**src/rtl/result_uart_tx.sv**
```systemverilog
// Sends {result, flags} as a 7-byte ASCII line "HHHHF\r\n" over an 8N1 UART.
// Bytes go back-to-back; the next byte comes straight from the captured value.
module result_uart_tx #(
  parameter int CLKS_PER_BIT = 868
) (
  input  logic        clk,
  input  logic        rst,
  input  logic        start,
  input  logic [15:0] result,
  input  logic [3:0]  flags,
  output logic        tx,
  output logic        busy,
  output logic        done,
  output logic [1:0]  dbg_state
);

  localparam int CW = (CLKS_PER_BIT > 1) ? $clog2(CLKS_PER_BIT) : 1;
  localparam logic [CW-1:0] BAUD_LAST = CW'(CLKS_PER_BIT - 1);

  localparam logic [1:0] S_IDLE  = 2'd0;
  localparam logic [1:0] S_START = 2'd1;
  localparam logic [1:0] S_DATA  = 2'd2;
  localparam logic [1:0] S_STOP  = 2'd3;

  logic [1:0]    state_q, state_d;
  logic [CW-1:0] baud_q, baud_d;
  logic [2:0]    bit_q, bit_d;
  logic [2:0]    byte_q, byte_d;
  logic [15:0]   result_q, result_d;
  logic [3:0]    flags_q, flags_d;
  logic          tx_q, tx_d;
  logic          busy_q, busy_d;
  logic          done_q, done_d;
  logic [7:0]    cur_byte;

  function automatic logic [7:0] hex_ascii(input logic [3:0] n);
    logic [7:0] c;
    if (n < 4'd10) c = 8'h30 + {4'h0, n};
    else           c = 8'h37 + {4'h0, n};
    return c;
  endfunction

  function automatic logic [7:0] line_byte(input logic [2:0] idx,
                                           input logic [15:0] r,
                                           input logic [3:0] f);
    logic [7:0] b;
    case (idx)
      3'd0:    b = hex_ascii(r[15:12]);
      3'd1:    b = hex_ascii(r[11:8]);
      3'd2:    b = hex_ascii(r[7:4]);
      3'd3:    b = hex_ascii(r[3:0]);
      3'd4:    b = hex_ascii(f);
      3'd5:    b = 8'h0D;
      default: b = 8'h0A;
    endcase
    return b;
  endfunction

  always_comb begin
    state_d  = state_q;
    baud_d   = baud_q;
    bit_d    = bit_q;
    byte_d   = byte_q;
    result_d = result_q;
    flags_d  = flags_q;
    done_d   = 1'b0;
    cur_byte = 8'h00;

    case (state_q)
      S_IDLE: begin
        if (start) begin
          state_d  = S_START;
          baud_d   = '0;
          bit_d    = 3'd0;
          byte_d   = 3'd0;
          result_d = result;
          flags_d  = flags;
        end
      end
      S_START, S_DATA, S_STOP: begin
        if (baud_q != BAUD_LAST) begin
          baud_d = baud_q + 1'b1;
        end else begin
          // Bit boundary: the baud counter restarts so periods never drift.
          baud_d = '0;
          if (state_q == S_START) begin
            state_d = S_DATA;
            bit_d   = 3'd0;
          end else if (state_q == S_DATA) begin
            if (bit_q == 3'd7) state_d = S_STOP;
            else               bit_d   = bit_q + 3'd1;
          end else if (byte_q < 3'd6) begin
            byte_d  = byte_q + 3'd1;
            state_d = S_START;
          end else begin
            state_d = S_IDLE;
            done_d  = 1'b1;
          end
        end
      end
      default: state_d = S_IDLE;
    endcase

    // The serial line is registered from the next state so it moves with busy.
    busy_d = (state_d != S_IDLE);
    case (state_d)
      S_START: tx_d = 1'b0;
      S_DATA: begin
        cur_byte = line_byte(byte_d, result_d, flags_d);
        tx_d     = cur_byte[bit_d];
      end
      default: tx_d = 1'b1;
    endcase
  end

  always_ff @(posedge clk or posedge rst) begin
    if (rst) begin
      state_q  <= S_IDLE;
      baud_q   <= '0;
      bit_q    <= 3'd0;
      byte_q   <= 3'd0;
      result_q <= 16'h0000;
      flags_q  <= 4'h0;
      tx_q     <= 1'b1;
      busy_q   <= 1'b0;
      done_q   <= 1'b0;
    end else begin
      state_q  <= state_d;
      baud_q   <= baud_d;
      bit_q    <= bit_d;
      byte_q   <= byte_d;
      result_q <= result_d;
      flags_q  <= flags_d;
      tx_q     <= tx_d;
      busy_q   <= busy_d;
      done_q   <= done_d;
    end
  end

  assign tx        = tx_q;
  assign busy      = busy_q;
  assign done      = done_q;
  assign dbg_state = state_q;

endmodule

```
**config.mk**
```make
export PLATFORM = ihp-sg13g2
export DESIGN_NAME = result_uart_tx
export DESIGN_NICKNAME = d
export VERILOG_FILES = /design/src/rtl/result_uart_tx.sv
export SDC_FILE = /design/constraint.sdc
export NUM_CORES = 1
export LEC_CHECK = 0
export ABC_AREA = 1
export BUFFER_PORTS_ARGS = -buffer_cell sg13g2_buf_2
export CAP_MARGIN = 30
export CORE_MARGIN = 20
export CORE_UTILIZATION = 59
export CTS_CLUSTER_DIAMETER = 80
export DETAILED_ROUTE_END_ITERATION = 8
export PLACE_DENSITY = 0.8
export SLEW_MARGIN = 20
export SYNTH_ARGS = -nofsm -noshare
export SYNTH_HDL_FRONTEND = slang
export SYNTH_SLANG_ARGS = --single-unit
```
**constraint.sdc**
```tcl
create_clock -name clk -period 2 [get_ports clk]
set_input_delay 0.4 -clock clk [delete_from_list [all_inputs] [get_ports clk]]
set_output_delay 0.4 -clock clk [all_outputs]
set_load 0.005 [all_outputs]
```
**ihp-sg13g2_excerpts/config.mk**
```make
# From ihp-sg13g2/config.mk (excerpt)
# A value set with ?= is a default, which the design's own settings replace.
export DONT_USE_CELLS += \
sg13g2_lgcp_1 \
sg13g2_sighold \
sg13g2_slgcp_1 \
sg13g2_dfrbp_2
export IO_PLACER_V ?= Metal2
export IO_PLACER_H ?= Metal3
export CORE_MARGIN ?= 17.5
export PLACE_DENSITY ?= 0.65
export MIN_ROUTING_LAYER    ?= Metal2
export MAX_ROUTING_LAYER    ?= Metal5
```
**ihp-sg13g2_excerpts/tech.lef**
```lef
# From ihp-sg13g2/lef/sg13g2_tech.lef (excerpt)
LAYER Metal2
  TYPE ROUTING ;
  DIRECTION VERTICAL ;
  PITCH 0.48 ;
  WIDTH 0.20 ;
END Metal2
LAYER Metal3
  TYPE ROUTING ;
  DIRECTION HORIZONTAL ;
  PITCH 0.42 ;
  WIDTH 0.20 ;
END Metal3
LAYER Metal4
  TYPE ROUTING ;
  DIRECTION VERTICAL ;
  PITCH 0.48 ;
  WIDTH 0.20 ;
END Metal4
LAYER Metal5
  TYPE ROUTING ;
  DIRECTION HORIZONTAL ;
  PITCH 0.42 ;
  WIDTH 0.20 ;
END Metal5
# From ihp-sg13g2/lef/sg13g2_stdcell.lef (excerpt)
SITE CoreSite
  CLASS CORE ;
  SIZE 0.48 BY 3.78 ;
END CoreSite
```
**ihp-sg13g2_excerpts/setRC.tcl**
```tcl
# From ihp-sg13g2/setRC.tcl (excerpt)
# Resistance in kohm and capacitance in pF, per um of wire. Final timing uses extracted values instead.
set_layer_rc -layer Metal2 -resistance 2.53519E-03 -capacitance 1.69121E-04
set_layer_rc -layer Metal3 -resistance 1.54329E-03 -capacitance 1.82832E-04
set_layer_rc -layer Metal4 -resistance 6.31424E-04 -capacitance 1.66454E-04
set_layer_rc -layer Metal5 -resistance 6.84051E-04 -capacitance 8.57431E-05
set_wire_rc -signal -resistance 2.07259E-03 -capacitance 1.73072E-04
set_wire_rc -clock -resistance 2.48603E-03 -capacitance 1.44812E-04
```
**ihp-sg13g2_excerpts/cells.lib**
```liberty
/* Excerpt of the cell library that the flow read, with its values unchanged. It holds, for a
   selection of cell families, the type with the most instances after synthesis of run 1. Some cells
   of the worst setup path after synthesis of run 1 are included. Delay tables are given for some
   arcs of that path. Everything else is left out. */
/* ihp-sg13g2/lib/sg13g2_stdcell_typ_1p20V_25C.lib */
library (sg13g2_stdcell_typ_1p20V_25C) {
  delay_model : table_lookup;
  capacitive_load_unit (1,pf);
  leakage_power_unit : "1pW";
  time_unit : "1ns";
  voltage_unit : "1V";
  input_threshold_pct_fall : 50;
  input_threshold_pct_rise : 50;
  nom_temperature : 25;
  nom_voltage : 1.2;
  output_threshold_pct_fall : 50;
  output_threshold_pct_rise : 50;
  slew_lower_threshold_pct_fall : 20;
  slew_lower_threshold_pct_rise : 20;
  slew_upper_threshold_pct_fall : 80;
  slew_upper_threshold_pct_rise : 80;
  operating_conditions (sg13g2_stdcell_typ_1p20V_25C) {
    process : 1;
    temperature : 25;
    voltage : 1.2;
  }
  lu_table_template (TIMING_DELAY_7x7ds1) {
    variable_1 : input_net_transition;
    variable_2 : total_output_net_capacitance;
  }
  cell (sg13g2_buf_8) {
    area : 23.5872;
    pin (X) {
      direction : "output";
      function : "A";
      max_capacitance : 2.4;
      timing () {
        related_pin : "A";
        timing_sense : positive_unate;
        timing_type : combinational;
        cell_fall (TIMING_DELAY_7x7ds1) {
          index_1 ("0.0186, 0.0966, 0.174, 0.3294, 0.6408, 1.263, 2.5074");
          index_2 ("0.001, 0.1872, 0.312, 0.5184, 0.864, 1.44, 2.4");
          values ( \
            "0.0630408, 0.128584, 0.164302, 0.222447, 0.319423, 0.480942, 0.749679", \
            "0.100198, 0.166951, 0.202729, 0.260967, 0.357986, 0.519298, 0.787991", \
            "0.124937, 0.193854, 0.229647, 0.287936, 0.384826, 0.546217, 0.814808", \
            "0.160674, 0.234479, 0.270332, 0.328381, 0.425315, 0.58644, 0.855168", \
            "0.209615, 0.292884, 0.329405, 0.386781, 0.483137, 0.643491, 0.912004", \
            "0.270826, 0.368124, 0.405768, 0.465241, 0.5607, 0.720198, 0.98756", \
            "0.347584, 0.465706, 0.509064, 0.569767, 0.666411, 0.82741, 1.09411" \
          );
        }
      }
    }
    pin (A) {
      direction : "input";
      capacitance : 0.00856578;
      rise_capacitance : 0.00870885;
      fall_capacitance : 0.00842272;
    }
  }
  cell (sg13g2_inv_1) {
    area : 5.4432;
    cell_leakage_power : 63.0032;
    pin (Y) {
      direction : "output";
      function : "!(A)";
      max_capacitance : 0.3;
    }
    pin (A) {
      direction : "input";
      capacitance : 0.00286745;
      rise_capacitance : 0.0029192;
      fall_capacitance : 0.00281571;
    }
  }
  cell (sg13g2_nand2_1) {
    area : 7.2576;
    cell_leakage_power : 81.2456;
    pin (Y) {
      direction : "output";
      function : "!(A*B)";
      max_capacitance : 0.3;
      timing () {
        related_pin : "A";
        timing_sense : negative_unate;
        timing_type : combinational;
        cell_fall (TIMING_DELAY_7x7ds1) {
          index_1 ("0.0186, 0.0966, 0.174, 0.3294, 0.6408, 1.263, 2.5074");
          index_2 ("0.001, 0.0234, 0.039, 0.0648, 0.108, 0.18, 0.3");
          values ( \
            "0.0301493, 0.124142, 0.187883, 0.29313, 0.469409, 0.762919, 1.25192", \
            "0.0529312, 0.165599, 0.230177, 0.335584, 0.511926, 0.805905, 1.2946", \
            "0.0657727, 0.201198, 0.27019, 0.377409, 0.55381, 0.84744, 1.33675", \
            "0.083334, 0.257155, 0.338092, 0.455491, 0.636576, 0.930417, 1.41947", \
            "0.108238, 0.339725, 0.442995, 0.58445, 0.789091, 1.09727, 1.58804", \
            "0.142924, 0.458353, 0.594399, 0.778627, 1.03151, 1.38982, 1.91688", \
            "0.191579, 0.617376, 0.80621, 1.05328, 1.38733, 1.84044, 2.47157" \
          );
        }
      }
    }
    pin (A) {
      direction : "input";
      capacitance : 0.00288593;
      rise_capacitance : 0.00292764;
      fall_capacitance : 0.00284422;
    }
    pin (B) {
      direction : "input";
      capacitance : 0.00297812;
      rise_capacitance : 0.00309603;
      fall_capacitance : 0.0028602;
    }
  }
  cell (sg13g2_nor2_1) {
    area : 7.2576;
    cell_leakage_power : 82.9235;
    pin (Y) {
      direction : "output";
      function : "!(A+B)";
      max_capacitance : 0.3;
    }
    pin (A) {
      direction : "input";
      capacitance : 0.00304068;
      rise_capacitance : 0.00301218;
      fall_capacitance : 0.00306918;
    }
    pin (B) {
      direction : "input";
      capacitance : 0.00291906;
      rise_capacitance : 0.00299277;
      fall_capacitance : 0.00284534;
    }
  }
}
```
Cells and area after synthesis of run 1, for the excerpt's cell types

Cells by type:

| cell type                     | count | area (um^2) |
|---|---|---|
| nand2_1                       | 71    | 515.3 |
| nor2_1                        | 48    | 348.4 |
| inv_1                         | 47    | 255.8 |
| buf_8                         | 2     | 47.2 |
| types not in the excerpt (25) | 193   | 3592.4 |
| total                         | 361   | 4759.1 |

Worst setup path after synthesis of run 1, arc by arc

Ideal clock, no wire load.

Kind: in2reg
Input arrival: 0.4000 ns

Arc by arc:

| cell type | pins   | edges      | input slew (ns) | load capacitance (pF) | cell delay (ns) |
|---|---|---|---|---|---|
| nand2_2   | B->Y   | rise->fall | 0.0000          | 0.0148                | 0.0569 |
| buf_8     | A->X   | fall->fall | 0.0695          | 0.0512                | 0.1051 |
| nand2_2   | A->Y   | fall->rise | 0.0360          | 0.0027                | 0.0273 |
| nor2b_2   | B_N->Y | rise->rise | 0.0242          | 0.0326                | 0.1749 |
| inv_4     | A->Y   | rise->fall | 0.1509          | 0.0160                | 0.0544 |
| nor2_2    | A->Y   | fall->rise | 0.0391          | 0.0265                | 0.1233 |
| nand3_1   | A->Y   | rise->fall | 0.1293          | 0.0060                | 0.1108 |
| nor2b_1   | A->Y   | fall->rise | 0.0905          | 0.0030                | 0.0694 |
| nor2_1    | A->Y   | rise->fall | 0.0579          | 0.0029                | 0.0435 |
| nand2_1   | B->Y   | fall->rise | 0.0277          | 0.0029                | 0.0351 |
| nand2_1   | A->Y   | rise->fall | 0.0271          | 0.0028                | 0.0405 |
| nand2_1   | A->Y   | fall->rise | 0.0311          | 0.0031                | 0.0325 |
| nand3_1   | B->Y   | rise->fall | 0.0309          | 0.0055                | 0.0849 |
| nand2_2   | A->Y   | fall->rise | 0.0710          | 0.0058                | 0.0415 |
| a21oi_2   | A1->Y  | rise->fall | 0.0323          | 0.0014                | 0.0419 |

Data arrival time: 1.4420 ns
Required time: 1.8773 ns
Path slack: 0.4353 ns

==> reports/metrics.yaml, run 1 <==
cp.required_ns: 2.11
clock_path_buffers: 2
synth_cell_types: 29
fin_ws_ns: 0.151
wl_per_cell_um: 19.0
crit_path_max_fanout: 8
die_area_um2: 16900
grt_antenna_before_repair: 0
die_height_um: 130
taps: 0
grt_pass1_wl_um: 13700
start_util_pct: 61.3
final_antenna_net_count: 0
worstMarginPinSlew_ns: 0.250
netlist.area_leader.share_pct: 42.2
drv_fanout: 0
yosys.area.top_type: "dfrbpq_1"
htree_levels: 3
fmax_mhz: 541
setup_viol: 0
cp.depth: 16
gp_congestion: 0.492
slew_headroom_pct: 90.0
grt_overflow: 0
fin_crit_ns: 1.85
worst_path_max_delay_cell: "dfrbpq_1"
p_leak_nw: 178
reg2regPathDepth: 16
criticalPathCategory: "reg2reg"
path_buf_inv: 2
drt_iter0_drc: 105
holdPathStages: 2
hold_end: "baud_q[7]"
synth-seq-cells: 41
fin_nets: 450
timing.rr.start: "dbg_state[0]"
core-area_um2: 7760
netlist_area_um2: 4760
cts_tree: "done"
ys_seq_area_share_pct: 42.2
dp_hpwl_um: 6420
wl_um: 8200
final_max_slew_viol_count: 0
drv_cap: 0
grt_max_degree: 9
syn2layout_area_growth_pct: 11.5
drtPass1Iterations: 4
drc_errors: 0
period_share_pct: 92.4
ios: 28
path_cells: "nor2_2 > nand2_2 > buf_2 > o21ai_1 > buf_1 > nand2_1 > xnor2_1 > nand3_1 > nand2_1 > nor2_2 > nand3_1 > nand2_1 > nand2_2 > nand3_1 > nand2_2 > a21oi_2"
vias: 2382
critPathArrivalTime_ns: 1.96
fin_setup_tns_ns: 0
rsz0062_at_grt: "no"
critical_path.endpoint_type: "register"
power.density_nw_per_um2: 456
vias_per_cell: 5.51
cp_top_family: "simple AND/OR/NAND/NOR gates"
cts_inserted_buffers: 9
clkSinkCount: 41
avgSynthCellArea_um2: 13.2
min-delay-start: "baud_q[7]"
slowest_delay_ns: 0.23
io_buffers: 27
vdd_drop_max_mv: 3.73
insertion_delay_ns: 0.23
outcome: "finished, final reports clean"
fin_skew_ns: 0.00361
dpl_worst_slack_ns: 0.112
diodes: 0
grt_pass1_vias: 2442
final_common_cell: "nand2_1"
synth.net_count: 384
netlist_instances: 361
min_path_type: "reg2reg"
track_usage_pct: 6.98
yosys_warnings: 1
fill_cells: 410
r2r_end: "tx"
cp-start-kind: "register"
final_cell_mix: "nand2_1, inv_1, nor2_1, dfrbpq_1, buf_2"
cts_root_buf: "buf_4"
die_x_um: 130
rrSetupSlack_ns: 0.15
drive_gt1_share_pct: 17.4
rows: 23
path_clk_slew_ns: 0.04
hold_violations: 0
yosys-top-cells-area: "dfrbpq_1, nand2_1, nor2_1, inv_1, o21ai_1"
[sequential cells by signal (all words and copies together) (netlist names)]
| name | flops |
|---|---|
| bit_q | 3 |
| byte_q | 3 |
| done | 1 |
| baud_q | 10 |
| result_q | 16 |
| dbg_state | 2 |
| flags_q | 4 |
| busy | 1 |
| tx | 1 |
[stage by stage]
stage,total power [mW],util [%],cells,area [µm²],hold slack (ns)
CTS,2.41,67.4,422,5230,0.329
global placement,2.03,65.2,406,5060,0.311
global route,2.57,68.4,432,5310,0.346
floorplan,1.91,-,361,4760,0.285
finish,2.42,68.4,432,5310,0.323
detailed placement,2.04,65.2,406,5060,0.316
[cells in the mapped netlist (all sizes together)]
master,number
a21oi,16
a221oi,2
a22oi,2
and2,2
buf,4
dfrbpq,41
inv,52
mux2,3
nand2,84
nand2b,18
nand3,22
nand3b,3
nand4,5
nor2,55
nor2b,7
nor3,13
o21ai,28
or3,1
xnor2,3
[metal layers]
layer | global-route usage [%] | up-vias | wire length (µm)
Metal3 | 11.3 | 23 | 3640
Metal5 | 0 | - | 11
Metal4 | 0 | 2 | 124
Metal1 | - | 1319 | -
Metal2 | 17.4 | 1038 | 4420
[power by group]
| part | switching [mW] | total, mW | internal (mW) |
|---|---|---|---|
| sequential | 0.0711 | 1.44 | 1.37 |
| clock | 0.196 | 0.372 | 0.176 |
| combinational | 0.353 | 0.608 | 0.256 |
[tightest hold or removal path, cell delays in order (launching register included)]
cell and delay (ns):
dfrbpq_1 0.20, nand2_1 0.05, o21ai_1 0.04
[cells by family (layout without fill, tap and decap cells)]
group / after synthesis / in the layout / synth area share [%]
AOI/OAI and AO/OA: 48 / 48 / 9.68
xor gates and xnor gates: 3 / 3 / 0.915
buffers and inverters: 56 / 127 / 8.46
DFF: 41 / 41 / 42.2
muxes: 3 / 3 / 1.22
and+or+nand+nor: 210 / 210 / 37.5
[worst max path at each step]
| stage | slack [ns] | startpoint | to |
|---|---|---|---|
| 2_1_floorplan | 0.44 | start | tx |
| 3_3_place_gp | 0.16 | start | tx |
| 3_5_place_dp | 0.11 | start | tx |
| 4_1_cts | 0.14 | dbg_state[0] | tx |
| 5_1_grt | 0.0007 | dbg_state[0] | tx |
| 6_report | 0.15 | dbg_state[0] | tx |
[what timing repair did]
| item | CTS | global route |
|---|---|---|
| gates resized for setup | 0 | 1 |
| hold buffers | 0 | 0 |
| setup endpoints to repair | 0 | 1 |
| setup buffers | 0 | 10 |
[cell type report]
cell class | instances | area, µm² | share of cell area [%]
Sequential cell | 41 | 2010 | 37.8
Clock buffer | 9 | 131 | 2.46
Multi-Input combinational cell | 264 | 2350 | 44.3
Timing Repair Buffer | 59 | 483 | 9.09
Clock inverter | 7 | 38.1 | 0.718
Inverter | 52 | 296 | 5.57
No activity file was read; power rests on OpenSTA's default activity.
==> run 2: changes to the inputs <==
CTS_BUF_LIST = sg13g2_buf_16   (was not set)
==> run 2 against run 1 <==
  * Via count rose by 0.84%
  * Clock skew fell by 0.0020 ns
  * Combinational power barely moved
  * Clock-buffer cell count did not move
  * Hold slack got worse by 0.0053 ns
  * Power rose by 24%
  * Clock power rose to 2.5 times the previous value
  * Sequential power barely moved
==> reports/metrics.yaml, run 2 (same netlist as run 1, synthesis figures left out) <==
power.density_nw_per_um2: 539  # +18%
drt_iter0_drc: 91  # -13%
hold_violations: 0  # unchanged
wl_per_cell_um: 19.5  # +2.8%
fmax_mhz: 541  # about the same
vias_per_cell: 5.63  # +2.0%
core-area_um2: 7760  # unchanged
die_height_um: 130  # unchanged
dp_hpwl_um: 6420  # unchanged
cp-start-kind: "register"
grt_antenna_before_repair: 0  # unchanged
vias: 2402  # +0.84%
io_buffers: 27  # unchanged
cp.required_ns: 2.04  # -0.07 ns
syn2layout_area_growth_pct: 16.6
rsz0062_at_grt: "no"
regMostFlops: "result_q"
clock_path_buffers: 2  # unchanged
drv_cap: 0  # unchanged
setup_viol: 0  # unchanged
grt_pass1_vias: 2459  # +0.70%
slew_headroom_pct: 89.1  # -0.96 points
htree_levels: 3  # unchanged
gp_congestion: 0.492  # unchanged
final_common_cell: "nand2_1"
die_area_um2: 16900  # unchanged
drc_errors: 0  # unchanged
final_antenna_net_count: 0  # unchanged
rows: 23  # unchanged
grt_max_degree: 9  # unchanged
holdWs_ns: 0.318  # -0.00529 ns
start_util_pct: 61.3  # unchanged
die_x_um: 130  # unchanged
track_usage_pct: 7.12  # +0.14 points
insertion_delay_ns: 0.16  # -0.07 ns
wl_um: 8330  # +1.6%
fin_nets: 445  # -1.1%
min_path_type: "reg2reg"
vdd_drop_max_mv: 7.03  # +88%
clkSinkCount: 41  # unchanged
ios: 28  # unchanged
dpl.cell_count: 406  # unchanged
grt_overflow: 0  # unchanged
drive_gt1_share_pct: 17.6  # +0.20 points
layout.cells.non_filler: 427  # -1.2%
fin_skew_ns: 0.00163  # -0.00199 ns
path_clk_slew_ns: 0.02  # -0.02 ns
final_cell_mix: "nand2_1, inv_1, nor2_1, dfrbpq_1, buf_2"
criticalPathCategory: "reg2reg"
cts_root_buf: "buf_16"
cts_tree: "done"
fin_setup_tns_ns: 0  # unchanged
critical_path.endpoint_type: "register"
taps: 0  # unchanged
drtPass1Iterations: 4  # unchanged
fin_crit_ns: 1.85  # -0.00184 ns
final_max_slew_viol_count: 0  # unchanged
crit_path_max_fanout: 8  # unchanged
drv_fanout: 0  # unchanged
grt_pass1_wl_um: 13900  # +1.5%
critPathArrivalTime_ns: 1.89  # -0.07 ns
top_regs: "result_q x16, baud_q x10, flags_q x4"
period_share_pct: 92.3  # about the same
diodes: 0  # unchanged
p_leak_nw: 174  # -2.4%
outcome: "finished, final reports clean"
cts_inserted_buffers: 9  # unchanged
worstMarginPinSlew_ns: 0.274  # +0.0241 ns
largest_reg_flops: 16  # unchanged
run 2: repair_timing:
action	4_1_cts	5_1_grt
hold buffers	0	0
endpoints found under the setup margin	0	1
gates resized for setup	0	1
endpoints found under the hold margin	0	0
setup buffers	0	5
run 2: cell type report:
type	count	area, µm²
fill	378	2210
inverter	52	296
clock inverter	7	38.1
timing repair buffer	54	446
multi-input combinational	264	2350
clock buffer	9	408
sequential	41	2010
run 2: metal layers:
| layer | wire (µm) | up-vias | global-route usage (%) |
|---|---|---|---|
| Metal5 | 0 | - | 0 |
| Metal4 | 197 | 0 | 0 |
| Metal3 | 3700 | 32 | 11.3 |
| Metal2 | 4430 | 1062 | 18.1 |
| Metal1 | - | 1308 | - |
run 2: worst paths after layout:
check,slack [ns],from,cells past startpoint,to
setup / recovery,0.15,dbg_state[0],15,tx
hold / removal,0.32,baud_q[7],2,baud_q[7]
setup reg to reg,0.15,dbg_state[0],15,tx
hold reg to reg,0.32,baud_q[7],2,baud_q[7]
max in group asynchronous,1.01,rst,4,done
min in group asynchronous,0.52,rst,2,flags_q[2]
run 2: power breakdown:
part / internal, mW / switching (mW) / total [mW]
clock network: 0.663 / 0.274 / 0.937
registers: 1.38 / 0.0715 / 1.45
logic: 0.253 / 0.354 / 0.607
total: 2.29 / 0.699 / 2.99
run 2: stage by stage:
step                      setup slack [ns]  util, %  power, mW  cell area, µm²
final                                0.153     71.5       2.99            5550
after global routing               0.00117     71.5       3.14            5550
after CTS                            0.131     71.0       2.99            5510
after detailed placement             0.112     65.2       2.04            5060
after global placement               0.162     65.2       2.03            5060
after floorplan                      0.435        -       1.91            4760
run 2: critical path: stages, from the launching register on:
cell and delay [ns]:
dfrbpq_1 0.22, nor2_2 0.16, nand2_2 0.15, buf_2 0.15, o21ai_1 0.19, nor2b_2 0.18
nand2_2 0.06, xnor2_1 0.10, and2_1 0.08, nor2_1 0.06, nand3_1 0.09, nand2_1 0.06
nand2_2 0.04, nand3_1 0.05, nand2_2 0.05, a21oi_2 0.06
==> run 3: changes to the inputs <==
BUFFER_PORTS_ARGS = not set   (was -buffer_cell sg13g2_buf_2)
CORE_UTILIZATION = 63   (was 59)
DONT_BUFFER_PORTS = 1   (was not set)
PLACE_DENSITY = 0.81   (was 0.8)
==> run 3 against run 2 <==
  * Critical path depth unchanged
  * Hold slack improved by 0.0080 ns
  * Maximum frequency about the same
  * Sequential cell count unchanged
  * Final cell count decreased by 5.6%
  * Worst setup slack got worse by 0.00085 ns
  * Clock power decreased by 0.4%
  * Clock skew decreased by 0.00056 ns
  * Global-route usage increased by 0.43 points
==> reports/metrics.yaml, run 3 (same netlist as run 1, synthesis figures left out) <==
taps: 0  # unchanged
path_clk_slew_ns: 0.02  # about the same
cp_top_family: "simple AND/OR/NAND/NOR gates"
final_max_slew_viol_count: 0  # unchanged
vias: 2357  # -1.9%
reg2regPathDepth: 15  # unchanged
final_antenna_net_count: 0  # unchanged
min_path_type: "reg2reg"
power.density_nw_per_um2: 556  # +3.1%
top_layer_used: "Metal4"
dp_hpwl_um: 6560  # +2.2%
r2r_end: "tx"
drc_errors: 0  # unchanged
grt_pass1_vias: 2278  # -7.4%
critical_path.endpoint_type: "register"
dpl_cell_area_um2: 4800  # -5.1%
cp_common_cell: "nand2_1"
start_util_pct: 66.2  # +4.9 points
ios: 28  # unchanged
die_height_um: 127  # -2.2%
worstMarginPinSlew_ns: 0.240  # -0.0334 ns
min-delay-start: "baud_q[9]"
cts_tree: "done"
wl_um: 8600  # +3.2%
path_buf_inv: 0  # -1
cts_root_buf: "buf_16"
p_leak_nw: 144  # -17%
fin_total_pwr_mw: 2.99  # -0.14%
clkSinkCount: 41  # unchanged
gp_congestion: 0.480  # -2.4%
vdd_drop_max_mv: 6.16  # -12%
hold_violations: 0  # unchanged
crit_path_max_fanout: 8  # unchanged
clock_path_buffers: 2  # unchanged
fin_nets: 421  # -5.4%
regMostFlops: "result_q"
grt_antenna_before_repair: 0  # unchanged
cts_inserted_buffers: 9  # unchanged
grt_max_degree: 9  # unchanged
slew_headroom_pct: 90.4  # +1.3 points
grt_overflow: 0  # unchanged
holdWs_ns: 0.326  # +0.00801 ns
rows: 22  # -4.3%
grt_pass1_wl_um: 13500  # -2.8%
core-area_um2: 7190  # -7.4%
wl_metal3_um: 3770  # +1.8%
seq_area_um2: 2010  # unchanged
worst_path_max_delay_cell: "dfrbpq_1"
setup_viol: 0  # unchanged
vias_per_cell: 5.85  # +4.0%
layout.cells.non_filler: 403  # -5.6%
final_core_util_pct: 74.8  # +3.3 points
wl_per_cell_um: 21.3  # +9.4%
hold_buffers: 0  # unchanged
htree_levels: 3  # unchanged
cp.required_ns: 2.04  # about the same
outcome: "finished, final reports clean"
rrSetupSlack_ns: 0.15  # about the same
fin_crit_ns: 1.85  # +0.000851 ns
final_cell_mix: "nand2_1, inv_1, nor2_1, dfrbpq_1, o21ai_1"
drv_fanout: 0  # unchanged
drt_iter0_drc: 163  # +79%
drive_gt1_share_pct: 13.4  # -4.2 points
period_share_pct: 92.4  # about the same
syn2layout_area_growth_pct: 12.9
holdPathStages: 2  # unchanged
insertion_delay_ns: 0.16  # about the same
fill_cells: 346  # -8.5%
multiInputGateArea_um2: 2360  # +0.15%
fin_area_um2: 5370  # -3.2%
fin_ws_ns: 0.152  # -0.000851 ns
diodes: 0  # unchanged
dpl.cell_count: 373  # -8.1%
die_area_um2: 16100  # -4.4%
critPathArrivalTime_ns: 1.88  # about the same
hold_end: "baud_q[9]"
cp-start-kind: "register"
io_buffers: 0  # -100%
top_regs: "result_q x16, baud_q x10, flags_q x4"
fin_skew_ns: 0.00107  # -0.000556 ns
fin_setup_tns_ns: 0  # unchanged
final_common_cell: "nand2_1"
drv_cap: 0  # unchanged
metal4_length_um: 372  # +89%
largest_reg_flops: 16  # unchanged
dpl_worst_slack_ns: 0.115  # +0.00265 ns
fmax_mhz: 541  # about the same
timing.rr.start: "baud_q[0]"
drt-metal2-wl_um: 4460  # +0.56%
track_usage_pct: 7.55  # +0.43 points
path_cells: "nand2_2 > nor3_1 > nand4_1 > nand2_1 > nand2_2 > nor3_2 > nand3_1 > nand2_1 > nor2b_1 > nand2_1 > nand2_1 > nand2_1 > nand3_1 > nand2_2 > a21oi_2"
die_x_um: 127  # -2.2%
slowest_delay_ns: 0.22  # about the same
criticalPathCategory: "reg2reg"
drtPass1Iterations: 4  # unchanged
-- run 3: changes by cell type in the layout (fill, tap and decap cells not counted) --
cell     change
nand2_2      +1
buf_4        +1
nand2_1      -1
buf_1        -2
buf_8        +2
buf_2       -25
-- run 3: routing by layer --
layer / up-vias / GRT usage (%)
Metal1: 1259 / -
Metal2: 1042 / 19.1
Metal3: 56 / 11.9
Metal4: 0 / 0.0890
Metal5: - / 0
-- run 3: worst max path at each step --
stage | from | cells after the start | end | slack, ns
detailed placement | dbg_state[0] | 14 | tx | 0.11
floorplan | start | 15 | tx | 0.44
finish | baud_q[0] | 15 | tx | 0.15
CTS | dbg_state[0] | 14 | tx | 0.10
global placement | baud_q[0] | 15 | tx | 0.18
global route | baud_q[0] | 16 | tx | -0.05
-- run 3: timing repair --
item	in CTS	in global routing
setup buffers	0	14
endpoints found under the setup margin	0	1
resized for setup	0	4
-- run 3: final cells by class --
type | instances | area share, %
sequential | 41 | 37.4
multi-input combinational | 264 | 43.8
timing repair buffer | 30 | 4.96
inverter | 52 | 5.50
clock inverter | 7 | 0.709
clock buffer | 9 | 7.60
-- run 3: worst min-delay path, delay by kind of cell, from the launching register on --
kind / cells / cell delay (ns)
compound gates: 1 / 0.06
buf+inv: 1 / 0.04
flops: 1 / 0.19
-- run 3: where the power goes --
part	switching, mW	internal, mW
registers	0.0739	1.38
clock network	0.270	0.663
logic	0.361	0.244
